[config.mk]
export PLATFORM = ihp-sg13g2
export DESIGN_NAME = timer_dev
export DESIGN_NICKNAME = d
export VERILOG_FILES = /design/src/rtl/timer_dev_pkg.sv /design/src/rtl/timer_dev.sv
export SDC_FILE = /design/constraint.sdc
export NUM_CORES = 1
export LEC_CHECK = 0
export ABC_CLOCK_PERIOD_IN_PS = 2180
export BUFFER_PORTS_ARGS = -buffer_cell sg13g2_buf_2
export CORE_MARGIN = 25
export CORE_UTILIZATION = 40
export DETAILED_ROUTE_END_ITERATION = 7
export MAX_ROUTING_LAYER = Metal4
export PLACE_DENSITY = 0.63
export RECOVER_POWER = 100
export SKIP_LAST_GASP = 1
export SYNTH_ARGS = -nofsm -noshare
export SYNTH_HDL_FRONTEND = slang
export SYNTH_SLANG_ARGS = --single-unit
[constraint.sdc]
create_clock -name clk -period 2.18 [get_ports clk]
set_clock_uncertainty 0.05 [all_clocks]
set_input_delay 0.218 -clock clk [delete_from_list [all_inputs] [get_ports clk]]
set_output_delay 0.218 -clock clk [all_outputs]
set_load 0.02 [all_outputs]
[src/rtl/timer_dev_pkg.sv]
// Shared definitions for the memory-mapped down-counting timer:
// register offsets, CTRL bit positions, mode encodings and FSM states.
package timer_dev_pkg;

    localparam logic [1:0] TMR_CTRL   = 2'd0;
    localparam logic [1:0] TMR_PRESET = 2'd1;
    localparam logic [1:0] TMR_COUNT  = 2'd2;

    localparam int EN       = 0;
    localparam int MODE_LSB = 1;
    localparam int MODE_MSB = 2;
    localparam int IM       = 3;

    localparam logic [1:0] MODE_ONESHOT = 2'b00;
    localparam logic [1:0] MODE_RELOAD  = 2'b01;

    typedef enum logic [1:0] {
        IDLE = 2'd0,
        LOAD = 2'd1,
        CNT  = 2'd2,
        INT  = 2'd3
    } tmr_state_e;

endpackage

[src/rtl/timer_dev.sv]
// 32-bit down-counting timer behind the system bridge: CTRL/PRESET/COUNT
// registers, a four-state count FSM and a maskable interrupt line.
module timer_dev
    import timer_dev_pkg::*;
#(
    parameter int CTRL_W = 4
) (
    input  logic        clk,
    input  logic        rst_n,
    input  logic [1:0]  addr,
    input  logic        we,
    input  logic [31:0] wd,
    output logic [31:0] rd,
    output logic        irq,
    output logic [1:0]  dbg_state_o
);

    logic [CTRL_W-1:0] ctrl_q,     ctrl_d;
    logic [31:0]       preset_q,   preset_d;
    logic [31:0]       count_q,    count_d;
    logic              irq_flag_q, irq_flag_d;
    tmr_state_e        state_q,    state_d;

    always_ff @(posedge clk or negedge rst_n) begin
        if (!rst_n) begin
            ctrl_q     <= '0;
            preset_q   <= '0;
            count_q    <= '0;
            irq_flag_q <= 1'b0;
            state_q    <= IDLE;
        end else begin
            ctrl_q     <= ctrl_d;
            preset_q   <= preset_d;
            count_q    <= count_d;
            irq_flag_q <= irq_flag_d;
            state_q    <= state_d;
        end
    end

    // FSM first, then bus writes, so a CPU CTRL write overrides the
    // one-shot Enable clear issued from INT on the same edge.
    always_comb begin
        ctrl_d     = ctrl_q;
        preset_d   = preset_q;
        count_d    = count_q;
        irq_flag_d = irq_flag_q;
        state_d    = state_q;

        case (state_q)
            IDLE: begin
                if (ctrl_q[EN]) state_d = LOAD;
            end
            LOAD: begin
                count_d = preset_q;
                state_d = CNT;
            end
            CNT: begin
                if (!ctrl_q[EN]) begin
                    state_d = IDLE;
                end else if (count_q <= 32'd1) begin
                    count_d    = '0;
                    irq_flag_d = 1'b1;
                    state_d    = INT;
                end else begin
                    count_d = count_q - 32'd1;
                end
            end
            INT: begin
                if (ctrl_q[MODE_MSB:MODE_LSB] == MODE_RELOAD) begin
                    irq_flag_d = 1'b0;
                    state_d    = LOAD;
                end else begin
                    ctrl_d[EN] = 1'b0;
                    state_d    = IDLE;
                end
            end
            default: state_d = IDLE;
        endcase

        if (we) begin
            case (addr)
                TMR_CTRL: begin
                    ctrl_d     = wd[CTRL_W-1:0];
                    irq_flag_d = 1'b0;
                end
                TMR_PRESET: preset_d = wd;
                default: ;
            endcase
        end
    end

    always_comb begin
        rd = '0;
        case (addr)
            TMR_CTRL:   rd = {{(32-CTRL_W){1'b0}}, ctrl_q};
            TMR_PRESET: rd = preset_q;
            TMR_COUNT:  rd = count_q;
            default:    rd = '0;
        endcase
    end

    assign irq         = irq_flag_q & ctrl_q[IM];
    assign dbg_state_o = state_q;

endmodule

[ihp-sg13g2_excerpts/config.mk]
# Excerpt of ihp-sg13g2/config.mk
# A value set with ?= is a default, which the design's own settings replace.
export DONT_USE_CELLS += \
sg13g2_lgcp_1 \
sg13g2_sighold \
sg13g2_slgcp_1 \
sg13g2_dfrbp_2
export IO_PLACER_V ?= Metal2
export IO_PLACER_H ?= Metal3
export MIN_ROUTING_LAYER    ?= Metal2
export MAX_ROUTING_LAYER    ?= Metal5
[ihp-sg13g2_excerpts/tech.lef]
# Excerpt of ihp-sg13g2/lef/sg13g2_tech.lef
LAYER Metal2
  TYPE ROUTING ;
  DIRECTION VERTICAL ;
  PITCH 0.48 ;
  WIDTH 0.20 ;
END Metal2
LAYER Metal3
  TYPE ROUTING ;
  DIRECTION HORIZONTAL ;
  PITCH 0.42 ;
  WIDTH 0.20 ;
END Metal3
LAYER Metal4
  TYPE ROUTING ;
  DIRECTION VERTICAL ;
  PITCH 0.48 ;
  WIDTH 0.20 ;
END Metal4
LAYER Metal5
  TYPE ROUTING ;
  DIRECTION HORIZONTAL ;
  PITCH 0.42 ;
  WIDTH 0.20 ;
END Metal5
# Excerpt of ihp-sg13g2/lef/sg13g2_stdcell.lef
SITE CoreSite
  CLASS CORE ;
  SIZE 0.48 BY 3.78 ;
END CoreSite
[ihp-sg13g2_excerpts/setRC.tcl]
# Excerpt of ihp-sg13g2/setRC.tcl
# Resistance in kohm and capacitance in pF, per um of wire. Final timing uses extracted values instead.
set_layer_rc -layer Metal2 -resistance 2.53519E-03 -capacitance 1.69121E-04
set_layer_rc -layer Metal3 -resistance 1.54329E-03 -capacitance 1.82832E-04
set_layer_rc -layer Metal4 -resistance 6.31424E-04 -capacitance 1.66454E-04
set_layer_rc -layer Metal5 -resistance 6.84051E-04 -capacitance 8.57431E-05
set_wire_rc -signal -resistance 2.07259E-03 -capacitance 1.73072E-04
set_wire_rc -clock -resistance 2.48603E-03 -capacitance 1.44812E-04
[ihp-sg13g2_excerpts/cells.lib]
/* Parts of the Liberty data used for synthesis and timing (excerpt, values as in the source). It
   holds, for a selection of cell families, the type with the most total area after synthesis (run
   1). Some cells of the worst setup path after layout (run 1) are included. Some of that path's
   arcs have their delay table, with only the index points near the path's slews and loads.
   Everything else is left out. */
/* ihp-sg13g2/lib/sg13g2_stdcell_typ_1p20V_25C.lib */
library (sg13g2_stdcell_typ_1p20V_25C) {
  delay_model : table_lookup;
  capacitive_load_unit (1,pf);
  leakage_power_unit : "1pW";
  time_unit : "1ns";
  voltage_unit : "1V";
  input_threshold_pct_fall : 50;
  input_threshold_pct_rise : 50;
  nom_temperature : 25;
  nom_voltage : 1.2;
  output_threshold_pct_fall : 50;
  output_threshold_pct_rise : 50;
  slew_lower_threshold_pct_fall : 20;
  slew_lower_threshold_pct_rise : 20;
  slew_upper_threshold_pct_fall : 80;
  slew_upper_threshold_pct_rise : 80;
  operating_conditions (sg13g2_stdcell_typ_1p20V_25C) {
    process : 1;
    temperature : 25;
    voltage : 1.2;
  }
  lu_table_template (TIMING_DELAY_7x7ds1) {
    variable_1 : input_net_transition;
    variable_2 : total_output_net_capacitance;
  }
  cell (sg13g2_a22oi_1) {
    area : 10.8486;
    cell_leakage_power : 138.865;
    pin (Y) {
      direction : "output";
      function : "!((A1*A2)+(B1*B2))";
    }
    pin (A1) {
      direction : "input";
      capacitance : 0.00310361;
    }
    pin (A2) {
      direction : "input";
      capacitance : 0.00309569;
    }
    pin (B1) {
      direction : "input";
      capacitance : 0.00303787;
    }
    pin (B2) {
      direction : "input";
      capacitance : 0.00301539;
    }
  }
  cell (sg13g2_and3_1) {
    area : 12.7008;
    pin (X) {
      direction : "output";
      function : "(A*B*C)";
      timing () {
        related_pin : "B";
        timing_sense : positive_unate;
        timing_type : combinational;
        cell_rise (TIMING_DELAY_7x7ds1) {
          index_1 ("0.174, 0.3294, 0.6408");
          index_2 ("0.0234, 0.039");
          values ( \
            "0.230409, 0.27465", \
            "0.267492, 0.311633", \
            "0.322889, 0.367178" \
          );
        }
      }
    }
    pin (A) {
      direction : "input";
      capacitance : 0.00253572;
    }
    pin (B) {
      direction : "input";
      capacitance : 0.00251441;
    }
    pin (C) {
      direction : "input";
      capacitance : 0.00252248;
    }
  }
  cell (sg13g2_buf_1) {
    area : 7.2576;
    pin (X) {
      direction : "output";
      function : "A";
      timing () {
        related_pin : "A";
        timing_sense : positive_unate;
        timing_type : combinational;
        cell_fall (TIMING_DELAY_7x7ds1) {
          index_1 ("0.0186, 0.0966, 0.174, 0.3294, 0.6408");
          index_2 ("0.001, 0.0234, 0.039");
          values ( \
            "0.0526983, 0.107891, 0.142774", \
            "0.0854813, 0.142136, 0.177085", \
            "0.105421, 0.163464, 0.198522", \
            "0.132725, 0.194589, 0.229552", \
            "0.16867, 0.237272, 0.27227" \
          );
        }
      }
    }
    pin (A) {
      direction : "input";
      capacitance : 0.00226339;
    }
  }
  cell (sg13g2_dfrbpq_1) {
    area : 48.9888;
    cell_leakage_power : 510.516;
    pin (Q) {
      direction : "output";
      function : "IQ";
      timing () {
        related_pin : "CLK";
        timing_sense : non_unate;
        timing_type : rising_edge;
        cell_fall (TIMING_DELAY_7x7ds1) {
          index_1 ("0.0186, 0.0966, 0.174");
          index_2 ("0.0234, 0.039, 0.0648");
          values ( \
            "0.209118, 0.243731, 0.300859", \
            "0.246853, 0.281603, 0.338701", \
            "0.272107, 0.306819, 0.363899" \
          );
        }
      }
    }
    pin (CLK) {
      direction : "input";
      capacitance : 0.00276968;
    }
    pin (D) {
      direction : "input";
      capacitance : 0.00141962;
    }
    pin (RESET_B) {
      direction : "input";
      capacitance : 0.00508666;
    }
    ff (IQ,IQN) {
      clear : "RESET_B'";
      clocked_on : "CLK";
      next_state : "D";
    }
  }
  cell (sg13g2_mux2_1) {
    area : 18.144;
    cell_leakage_power : 246.339;
    pin (X) {
      direction : "output";
      function : "(!S*A0)+(S*A1)";
    }
    pin (A0) {
      direction : "input";
      capacitance : 0.00278055;
    }
    pin (A1) {
      direction : "input";
      capacitance : 0.00288461;
    }
    pin (S) {
      direction : "input";
      capacitance : 0.00505031;
    }
  }
  cell (sg13g2_nand3_1) {
    area : 9.072;
    cell_leakage_power : 87.1848;
    pin (Y) {
      direction : "output";
      function : "!(A*B*C)";
    }
    pin (A) {
      direction : "input";
      capacitance : 0.00287977;
    }
    pin (B) {
      direction : "input";
      capacitance : 0.00300949;
    }
    pin (C) {
      direction : "input";
      capacitance : 0.00297917;
    }
  }
  cell (sg13g2_nand4_1) {
    area : 10.8864;
    pin (Y) {
      direction : "output";
      function : "!(A*B*C*D)";
      timing () {
        related_pin : "D";
        timing_sense : negative_unate;
        timing_type : combinational;
        cell_fall (TIMING_DELAY_7x7ds1) {
          index_1 ("0.0186, 0.0966");
          index_2 ("0.001, 0.0234");
          values ( \
            "0.0829563, 0.26089", \
            "0.108794, 0.289985" \
          );
        }
      }
    }
    pin (A) {
      direction : "input";
      capacitance : 0.00287103;
    }
    pin (B) {
      direction : "input";
      capacitance : 0.00301034;
    }
    pin (C) {
      direction : "input";
      capacitance : 0.00302907;
    }
    pin (D) {
      direction : "input";
      capacitance : 0.00299934;
    }
  }
  cell (sg13g2_nor4_2) {
    area : 21.7728;
    pin (Y) {
      direction : "output";
      function : "!(A+B+C+D)";
      timing () {
        related_pin : "B";
        timing_sense : negative_unate;
        timing_type : combinational;
        cell_rise (TIMING_DELAY_7x7ds1) {
          index_1 ("0.0186, 0.0966");
          index_2 ("0.001, 0.0468");
          values ( \
            "0.106402, 0.381209", \
            "0.131772, 0.407908" \
          );
        }
      }
    }
    pin (A) {
      direction : "input";
      capacitance : 0.00575888;
    }
    pin (B) {
      direction : "input";
      capacitance : 0.00571716;
    }
    pin (C) {
      direction : "input";
      capacitance : 0.00567206;
    }
    pin (D) {
      direction : "input";
      capacitance : 0.00553397;
    }
  }
}
== After elaboration in Yosys (flattened, before gate mapping) ==
Cells that the tools add are included.
Storage, ports and cells
  flip-flop bits (word level): 71
  output and inout bits: 35
  input bits: 37
Operators by class
  reductions and logical operators: 7
  mux-type cells: 19
  equal/unequal tests: 9
  magnitude comparators: 1
  bitwise gates (word level): 1
  add/subtract/negate cells: 1
Operator list (count)
  $pmux W32 S3: 1
  $mux W32: 2
  $pmux W32 S2: 1
  $le A32 B1 Y1 const B: 1
  $sub A32 B1 Y32 const B: 1
  $mux W1: 10
  $pmux W2 S4: 1
  $reduce_and A2 Y1: 4
  $eq A2 B1 Y1 const B: 3
  $eq A2 B2 Y1 const B: 3
  $mux W2: 3
  $logic_not A2 Y1: 2
  $ne A2 B2 Y1 const B: 2
  $ne A3 B3 Y1 const B: 1
  $pmux W1 S2: 1
  $reduce_bool A2 Y1: 1
  $and A1 B1 Y1: 1

== Logic depth before layout (Yosys ltp) ==
Gate-level depths: netlist (run 1).
  depth in word-level cells: 6
  depth in mapped cells: 9

== Least setup slack after synthesis (run 1) ==
OpenSTA, ideal clock, no wires.
  path type: flip-flop to flip-flop
  start: register count_q[5]
  end: register count_q[12]
  path slack: 0.854 ns
  setup time: 0.126 ns
  data required time: 2.004 ns
  stages on the path, launching flop included: 10
  path buffers: 4
  arrival time: 1.150 ns
  cell sequence: dfrbpq_1 buf_4 nor4_2 and3_1 buf_4 nand3_1 buf_4 buf_8 a22oi_1 nand3_1
On the way
  cells in the longest elaborated chain, start to end: 4
  elaborated cells on any way between the ends: 5
  classes of those cells: add/sub (1); order compare (1); mux (3)
RTL lines
  start: declaration: line timer_dev.sv:20  | logic [31:0] count_q, count_d;
  start signal: assignment: line timer_dev.sv:34  | count_q <= count_d;
  $sub A32 B1 Y32 / $le A32 B1 Y1 (equally long branches): line timer_dev.sv:65, timer_dev.sv:60
  $mux W32 *: line timer_dev.sv:60  | end else if (count_q <= 32'd1) begin
  $mux W32 *: line timer_dev.sv:58  | if (!ctrl_q[EN]) begin
  $pmux W32 S2 *: line timer_dev.sv:49  | case (state_q)
Every way passes the cells marked *; elsewhere a longest branch is shown, timed or not. The select of a mux whose other input is x is not followed.
A chain may end at the register's enable or synchronous reset.

== Worst setup path after layout (run 1) ==
  start: register count_q[4]
  end: register count_q[10]
Same word-level chain as after synthesis.

== Cells and area after synthesis (run 1), for the excerpt's cell types ==
Instances and area
  dfrbpq_1: count 71, area 3478.2 um2
  mux2_1: count 38, area 689.5 um2
  a22oi_1: count 49, area 531.6 um2
  nand3_1: count 44, area 399.2 um2
  nand4_1: count 24, area 261.3 um2
  buf_1: count 28, area 203.2 um2
  nor4_2: count 4, area 87.1 um2
  and3_1: count 3, area 38.1 um2
  other types (22): count 202, area 1756.3 um2
  total: count 463, area 7444.4 um2

== Worst setup path after layout (run 1), arc by arc ==
Loads are pin plus wire capacitance. Wire resistance can move a delay away from a plain table lookup.
Launch
  path type: flip-flop to flip-flop
  launch clock arrival: 0.3358 ns
Arc by arc
  dfrbpq_1: pins CLK->Q, edges rise->fall, wire delay to the input 0.0000 ns, input transition 0.0325 ns, output load 0.0294 pF, cell delay 0.2289 ns
  nor4_2: pins B->Y, edges fall->rise, wire delay to the input 0.0005 ns, input transition 0.0956 ns, output load 0.0268 pF, cell delay 0.2868 ns
  and3_1: pins B->X, edges rise->rise, wire delay to the input 0.0004 ns, input transition 0.2763 ns, output load 0.0250 pF, cell delay 0.2591 ns
  nand3_1: pins C->Y, edges rise->fall, wire delay to the input 0.0002 ns, input transition 0.1151 ns, output load 0.0302 pF, cell delay 0.2708 ns
  buf_1: pins A->X, edges fall->fall, wire delay to the input 0.0002 ns, input transition 0.2678 ns, output load 0.0328 pF, cell delay 0.2030 ns
  buf_1: pins A->X, edges fall->fall, wire delay to the input 0.0003 ns, input transition 0.1090 ns, output load 0.0364 pF, cell delay 0.1742 ns
  nand4_1: pins C->Y, edges fall->rise, wire delay to the input 0.0008 ns, input transition 0.1184 ns, output load 0.0064 pF, cell delay 0.0896 ns
  nand4_1: pins D->Y, edges rise->fall, wire delay to the input 0.0001 ns, input transition 0.0644 ns, output load 0.0017 pF, cell delay 0.1040 ns
At the end point
  arrival time: 1.9546 ns
  data required time: 2.3420 ns
  path slack: 0.3874 ns

==> flow_summary.json, run 1 <==
{
  "antennaDiodeCount": 0,
  "drt_iter0_drc": 168,
  "ys_top_cells_by_area": "dfrbpq_1 (47%), mux2_1 (9.3%), a22oi_1 (7.1%), nand3_1 (5.4%), nand2_1 (3.8%)",
  "cp_slowest_cell": "nor4_2",
  "critPathKind": "flip-flop to flip-flop",
  "power_density_nw_per_um2": 556,
  "crit_arrival_ns": 1.95,
  "antenna_found_initial": 0,
  "synth_top_area_cell": "dfrbpq_1",
  "critical-path-top-delay-family": "simple AND/OR/NAND/NOR gates",
  "max-slew-margin-rel_pct": 80.7,
  "ys.flop_type": "dfrbpq_1",
  "die_h_um": 186,
  "grt_max_degree": 17,
  "min_path_type": "primary input to flip-flop",
  "first_pass_iters": 4,
  "clock_latency_ns": 0.34,
  "routed_wl_um": 16600,
  "finalMaxSlewViolations": 0,
  "cp-start-kind": "flip-flop",
  "setup_viol_count_final": 0,
  "cts.path.max_buffers": 2,
  "status": "finished with violations",
  "ys_ff_latch": 71,
  "syn-cell-area_um2": 7450,
  "min_period_ns": 1.79,
  "gp_congestion": 0.618,
  "ios": 72,
  "path_cells": "nor4_2 -> and3_1 -> nand3_1 -> buf_1 -> buf_1 -> nand4_1 -> nand4_1",
  "violations": "fanout limit",
  "post_synth_num_cell_types": 30,
  "p_leak_nw": 618,
  "area_growth_pct": 18.0,
  "finalHoldViolCount": 0,
  "vias_per_cell": 6.44,
  "taps": 0,
  "initial_core_util_pct": 41.4,
  "dieArea_um2": 34800,
  "netlist_instances": 463,
  "via_count": 3783,
  "drive_gt1_share_pct": 10.1,
  "grt_pass1_vias": 3946,
  "core.rowCount": 35,
  "cts.sinks": 71,
  "die_w_um": 186,
  "ys_seq_area_share_pct": 46.7,
  "max_freq_ghz": 0.558,
  "fill_cells": 1079,
  "ys.warnings.count": 1,
  "rsz0062_at_grt": "no",
  "track_usage_pct": 9.16,
  "cts_setup_buffers": 0,
  "cts_buffers": 17,
  "crit_path_max_incr_delay_ns": 0.29,
  "portBuffers": 71,
  "drc_errors": 0,
  "grt-ovfl-total": 0,
  "tightest_slew_ns": 0.485,
  "crit_buf_inv": 2,
  "final_util_pct": 48.9,
  "ir_drop_mv": 4.39,
  "htreeDepth": 4,
  "maxCapViolCount": 0,
  "cp_max_fo": 8,
  "drt-wirelength-per-cell_um": 28.3,
  "cts_tree": "built",
  "end_kind": "flip-flop",
  "syn-num-nets": 500,
  "worstPathRequired_ns": 2.34,
  "tns_ns": 0,
  "grt_first_pass_wirelength_um": 26100,
  "avgSynthCellArea_um2": 16.1,
  "drv_fanout": 1,
  "nets": 617,
  "postRouteAntennaNets": 0,
  "yosysTopAreaCellShare_pct": 46.7,
  "hpwl_um": 13100,
  "core-area_um2": 18000,
  "period_share_pct": 82.2,
  "cts-root-buf": "buf_4",
  "clkSlewWorstSetupHoldPaths_ns": 0.04
}
[where the power goes]
group	switching, mW	internal [mW]	total (mW)
clock	0.371	0.565	0.937
combinational	0.723	0.540	1.26
sequential	0.330	2.35	2.68
[state kept, by name (all words and copies together), names as in the netlist]
| register | cells |
|---|---|
| count_q | 32 |
| preset_q | 32 |
| dbg_state_o | 2 |
| irq_flag_q | 1 |
| ctrl_q | 4 |
[worst reg2reg max path: cells and delay by family, from the launching register on]
kind	cells	stage delay, ns
simple gates	5	1.01
buf+inv	2	0.37
flops	1	0.23
[stage by stage]
| stage | hold slack, ns | cell area [um^2] | std cells | setup slack, ns | power, mW |
|---|---|---|---|---|---|
| 6_report | 0.0226 | 8790 | 587 | 0.387 | 4.88 |
| 5_1_grt | 0.000924 | 8790 | 587 | 0.163 | 5.16 |
| 4_1_cts | 0.000111 | 8590 | 570 | 0.434 | 4.92 |
| 3_5_place_dp | 0.268 | 8060 | 538 | 0.434 | 3.96 |
| 3_3_place_gp | 0.266 | 8060 | 538 | 0.497 | 3.93 |
| 2_1_floorplan | 0.241 | 7450 | 463 | 0.854 | 3.55 |
[layer usage]
layer   wire length, um  up-vias  GRT usage [%]
Metal1                -     1951              -
Metal4              213        0              0
Metal3             7800       62           10.7
Metal5                0        -              -
Metal2             8620     1770           16.3
[cells in the mapped netlist (5+ instances only)]
cell type / instances
nand3_1: 44
nand2b_1: 5
nand2_1: 39
mux2_1: 38
o21ai_1: 25
nand3b_1: 8
inv_1: 40
dfrbpq_1: 71
buf_2: 9
and2_1: 10
a21oi_1: 8
buf_4: 6
nor4_1: 5
nor2b_1: 10
or4_1: 5
nor2_1: 12
nand4_1: 24
buf_1: 28
a22oi_1: 49
nor3_1: 7
[worst paths after layout]
path,from,end,slack (ns),cells past startpoint
setup / recovery,count_q[4]$_DFFE_PN0P_,count_q[10]$_DFFE_PN0P_,0.39,7
hold / removal,wd[14],preset_q[14]$_DFFE_PN0P_,0.02,2
setup reg to reg,count_q[4]$_DFFE_PN0P_,count_q[10]$_DFFE_PN0P_,0.39,7
hold reg to reg,ctrl_q[3]$_DFFE_PN0P_,ctrl_q[3]$_DFFE_PN0P_,0.28,1
max in group asynchronous,rst_n,dbg_state_o[1]$_DFFE_PN0P_,1.43,3
min in group asynchronous,rst_n,preset_q[10]$_DFFE_PN0P_,0.11,1
[area by class of cell]
cell class                 count  area [um^2]  area share (%)
sequential                    71         3480            39.6
multi-input combinational    308         3340            38.1
timing repair buffer         142         1310            14.9
clock buffer                  17          392            4.46
inverter                      40          218            2.48
clock inverter                 9         49.0           0.558
[layout by cell type (no fill, tap or decap), drive strengths merged, types with 2 or more instances in the layout]
cell,n
and2,10
a21o,3
nand3,44
nand2b,5
nand4,24
a22oi,49
a221oi,2
and3,3
nor3,8
nand3b,8
inv,49
buf,136
or4,5
mux2,38
o21ai,25
nand2,40
nor2b,10
a21oi,8
or3,3
dfrbpq,71
nor2,13
nor4,9
dlygate4sd3,23
[timing repair]
action,in CTS,in global routing
hold buffers,6,17
gates resized for setup,0,0
endpoints found under the hold margin,6,19
[logic make-up (layout without fill, tap and decap cells)]
group           count (synthesis)  after routing  share of synthesized area, %
simple gates                  183            183                          23.7
compound gates                 87             87                          12.1
buf+inv                        84            208                          8.24
flops                          71             71                          46.7
mux                            38             38                          9.26
No activity file was read; power rests on OpenSTA's default activity.
==> run 2: changes to the inputs <==
--- a/config.mk
+++ b/config.mk
@@ -5,13 +5,14 @@
 export SDC_FILE = /design/constraint.sdc
 export NUM_CORES = 1
 export LEC_CHECK = 0
-export ABC_CLOCK_PERIOD_IN_PS = 2180
+export ABC_AREA = 1
+export ABC_CLOCK_PERIOD_IN_PS = 1610
 export BUFFER_PORTS_ARGS = -buffer_cell sg13g2_buf_2
 export CORE_MARGIN = 25
 export CORE_UTILIZATION = 40
 export DETAILED_ROUTE_END_ITERATION = 7
 export MAX_ROUTING_LAYER = Metal4
-export PLACE_DENSITY = 0.63
+export PLACE_DENSITY = 0.66
 export RECOVER_POWER = 100
 export SKIP_LAST_GASP = 1
 export SYNTH_ARGS = -nofsm -noshare
==> constraint.sdc (replaced) <==
create_clock -name clk -period 1.61 [get_ports clk]
set_clock_uncertainty 0.05 [all_clocks]
set_input_delay 0.161 -clock clk [delete_from_list [all_inputs] [get_ports clk]]
set_output_delay 0.161 -clock clk [all_outputs]
set_load 0.02 [all_outputs]
==> run 2 against run 1 <==
Against the previous run: the flow still finishes with violations (fanout limit); non-clock buffer count grew 16; global-route usage decreased by 0.27 points; synthesized cell count rose by 2.8%; first-iteration DRC count up 20%.
==> flow_summary.json, run 2 <==
{
  "ys.warnings.count": 1,
  "routed_wl_um": 15500,
  "avgSynthCellArea_um2": 15.0,
  "synth_common_cells": "nand2_1 (89), o21ai_1 (79), dfrbpq_1 (71), inv_1 (55), nor2_1 (36)",
  "grt_max_degree": 17,
  "finalMaxSlewViolations": 0,
  "min_path_type": "primary input to flip-flop",
  "synth_top_area_cell": "dfrbpq_1",
  "vias_per_cell": 5.86,
  "route.metal3.wl_um": 7170,
  "ys.flop_type": "dfrbpq_1",
  "yosysTopAreaCellShare_pct": 48.8,
  "synth.most_common_cell": "nand2_1",
  "antenna_found_initial": 0,
  "taps": 0,
  "core.rowCount": 34,
  "maxCapViolCount": 0,
  "max-slew-margin-rel_pct": 89.6,
  "critPathKind": "flip-flop to flip-flop",
  "finalHoldViolCount": 0,
  "period_share_pct": 90.9,
  "crit_arrival_ns": 1.62,
  "drt-wirelength-per-cell_um": 24.4,
  "netlist_instances": 476,
  "postRouteAntennaNets": 0,
  "hpwl_um": 12200,
  "cp_max_fo": 6,
  "syn-num-nets": 513,
  "antennaDiodeCount": 0,
  "core-area_um2": 17100,
  "area_growth_pct": 24.7,
  "cts.sinks": 71,
  "htreeDepth": 4,
  "grt-ovfl-total": 0,
  "power_density_nw_per_um2": 722,
  "first_pass_iters": 4,
  "violations": "fanout limit",
  "p_leak_nw": 556,
  "nets": 666,
  "cp-start-kind": "flip-flop",
  "cts.path.max_buffers": 2,
  "post_synth_num_cell_types": 25,
  "drc_errors": 0,
  "clock_latency_ns": 0.34,
  "setup_viol_count_final": 0,
  "p_total_mw": 6.42,
  "track_usage_pct": 8.88,
  "worstPathRequired_ns": 1.76,
  "die_w_um": 184,
  "status": "finished with violations",
  "grt_pass1_vias": 3890,
  "max_freq_ghz": 0.683,
  "drive_gt1_share_pct": 11.5,
  "tightest_slew_ns": 0.261,
  "layout_commonest_cell": "nand2_1",
  "grt_first_pass_wirelength_um": 24700,
  "cts_buffers": 17,
  "die_h_um": 184,
  "ir_drop_mv": 32.8,
  "reg_top3": "count_q (32), preset_q (32), ctrl_q (4)",
  "ys_ff_latch": 71,
  "holdWs_ns": 0.107,
  "rsz0062_at_grt": "yes",
  "portBuffers": 71,
  "syn-cell-area_um2": 7130,
  "clkSlewWorstSetupHoldPaths_ns": 0.03,
  "drt_iter0_drc": 202,
  "initial_core_util_pct": 41.7,
  "via_count": 3727,
  "ios": 72,
  "ys_top_cells_by_area": "dfrbpq_1 (49%), o21ai_1 (10%), nand2_1 (9.1%), mux2_1 (7.1%), inv_1 (4.2%)",
  "metal4_length_um": 403,
  "cts-root-buf": "buf_4",
  "drv_fanout": 1,
  "gp_congestion": 0.619,
  "min_period_ns": 1.46,
  "wirelength_metal2_um": 7940,
  "cts_tree": "built",
  "end_kind": "flip-flop",
  "ys_seq_area_share_pct": 48.8,
  "dieArea_um2": 33700,
  "layout_common_cells": "nand2_1 (89), buf_1 (87), o21ai_1 (79)"
}
## run 2: final timing paths
check	start	to	slack, ns	cells after the start
setup / recovery	count_q[1]$_DFFE_PN0P_	count_q[15]$_DFFE_PN0P_	0.15	10
hold / removal	addr[0]	irq_flag_q$_DFF_PN0_	0.11	3
setup reg to reg	count_q[1]$_DFFE_PN0P_	count_q[15]$_DFFE_PN0P_	0.15	10
hold reg to reg	preset_q[3]$_DFFE_PN0P_	preset_q[3]$_DFFE_PN0P_	0.26	2
max in group asynchronous	rst_n	count_q[5]$_DFFE_PN0P_	0.53	4
min in group asynchronous	rst_n	preset_q[3]$_DFFE_PN0P_	0.39	2
## run 2: per-layer routing
| metal | vias to the layer above | track usage [%] | part of all wire [%] |
|---|---|---|---|
| Metal1 | 1957 | - | - |
| Metal5 | - | - | 0 |
| Metal4 | 0 | 0.0133 | 2.6 |
| Metal3 | 76 | 10.5 | 46 |
| Metal2 | 1694 | 15.7 | 51 |
## run 2: final cells by class
class | instances | area, um^2
Clock buffer | 17 | 392
Clock inverter | 9 | 49.0
Fill cell | 1026 | 8190
Inverter | 56 | 305
Multi-Input combinational cell | 325 | 3150
Sequential cell | 71 | 3480
Timing Repair Buffer | 158 | 1520
## run 2: power by group
| part | internal (mW) | switching (mW) |
|---|---|---|
| sequential | 3.17 | 0.296 |
| combinational | 0.654 | 1.05 |
| clock | 0.765 | 0.491 |
## run 2: critical path: stages, from the launching register on
cell and delay [ns]:
dfrbpq_1 0.21, nor2_2 0.11, nand2_2 0.09, nor3_2 0.10, buf_2 0.14, inv_1 0.05
nor3_2 0.12, nor2b_1 0.18, xnor2_1 0.11, nand2_1 0.07, a22oi_1 0.09
## run 2: logic make-up (layout without fill, tap and decap cells)
kind of cell | after synthesis | after routing | synth area share, %
xor+xnor | 7 | 7 | 1.42
flops | 71 | 71 | 48.8
buf+inv | 80 | 240 | 7.20
compound gates | 127 | 127 | 16.9
simple gates | 163 | 163 | 18.6
mux | 28 | 28 | 7.12
## run 2: through the flow
step	area [um^2]	worst slack (ns)	TNS [ns]	utilization, %	std cells
3_3_place_gp	7960	0.0714	0	46.6	575
5_1_grt	8900	-0.0116	-0.0152	52.1	636
4_1_cts	8950	0.0320	0	52.4	635
2_1_floorplan	7130	0.299	0	-	476
6_report	8900	0.146	0	52.1	636
3_5_place_dp	7960	0.0438	0	46.6	575
## run 2: timing repair
action,4_1_cts,5_1_grt
endpoints found under the setup margin,0,31
setup buffers,0,1
resized for setup,0,3
hold buffers,34,0
hold endpoints to repair,40,0
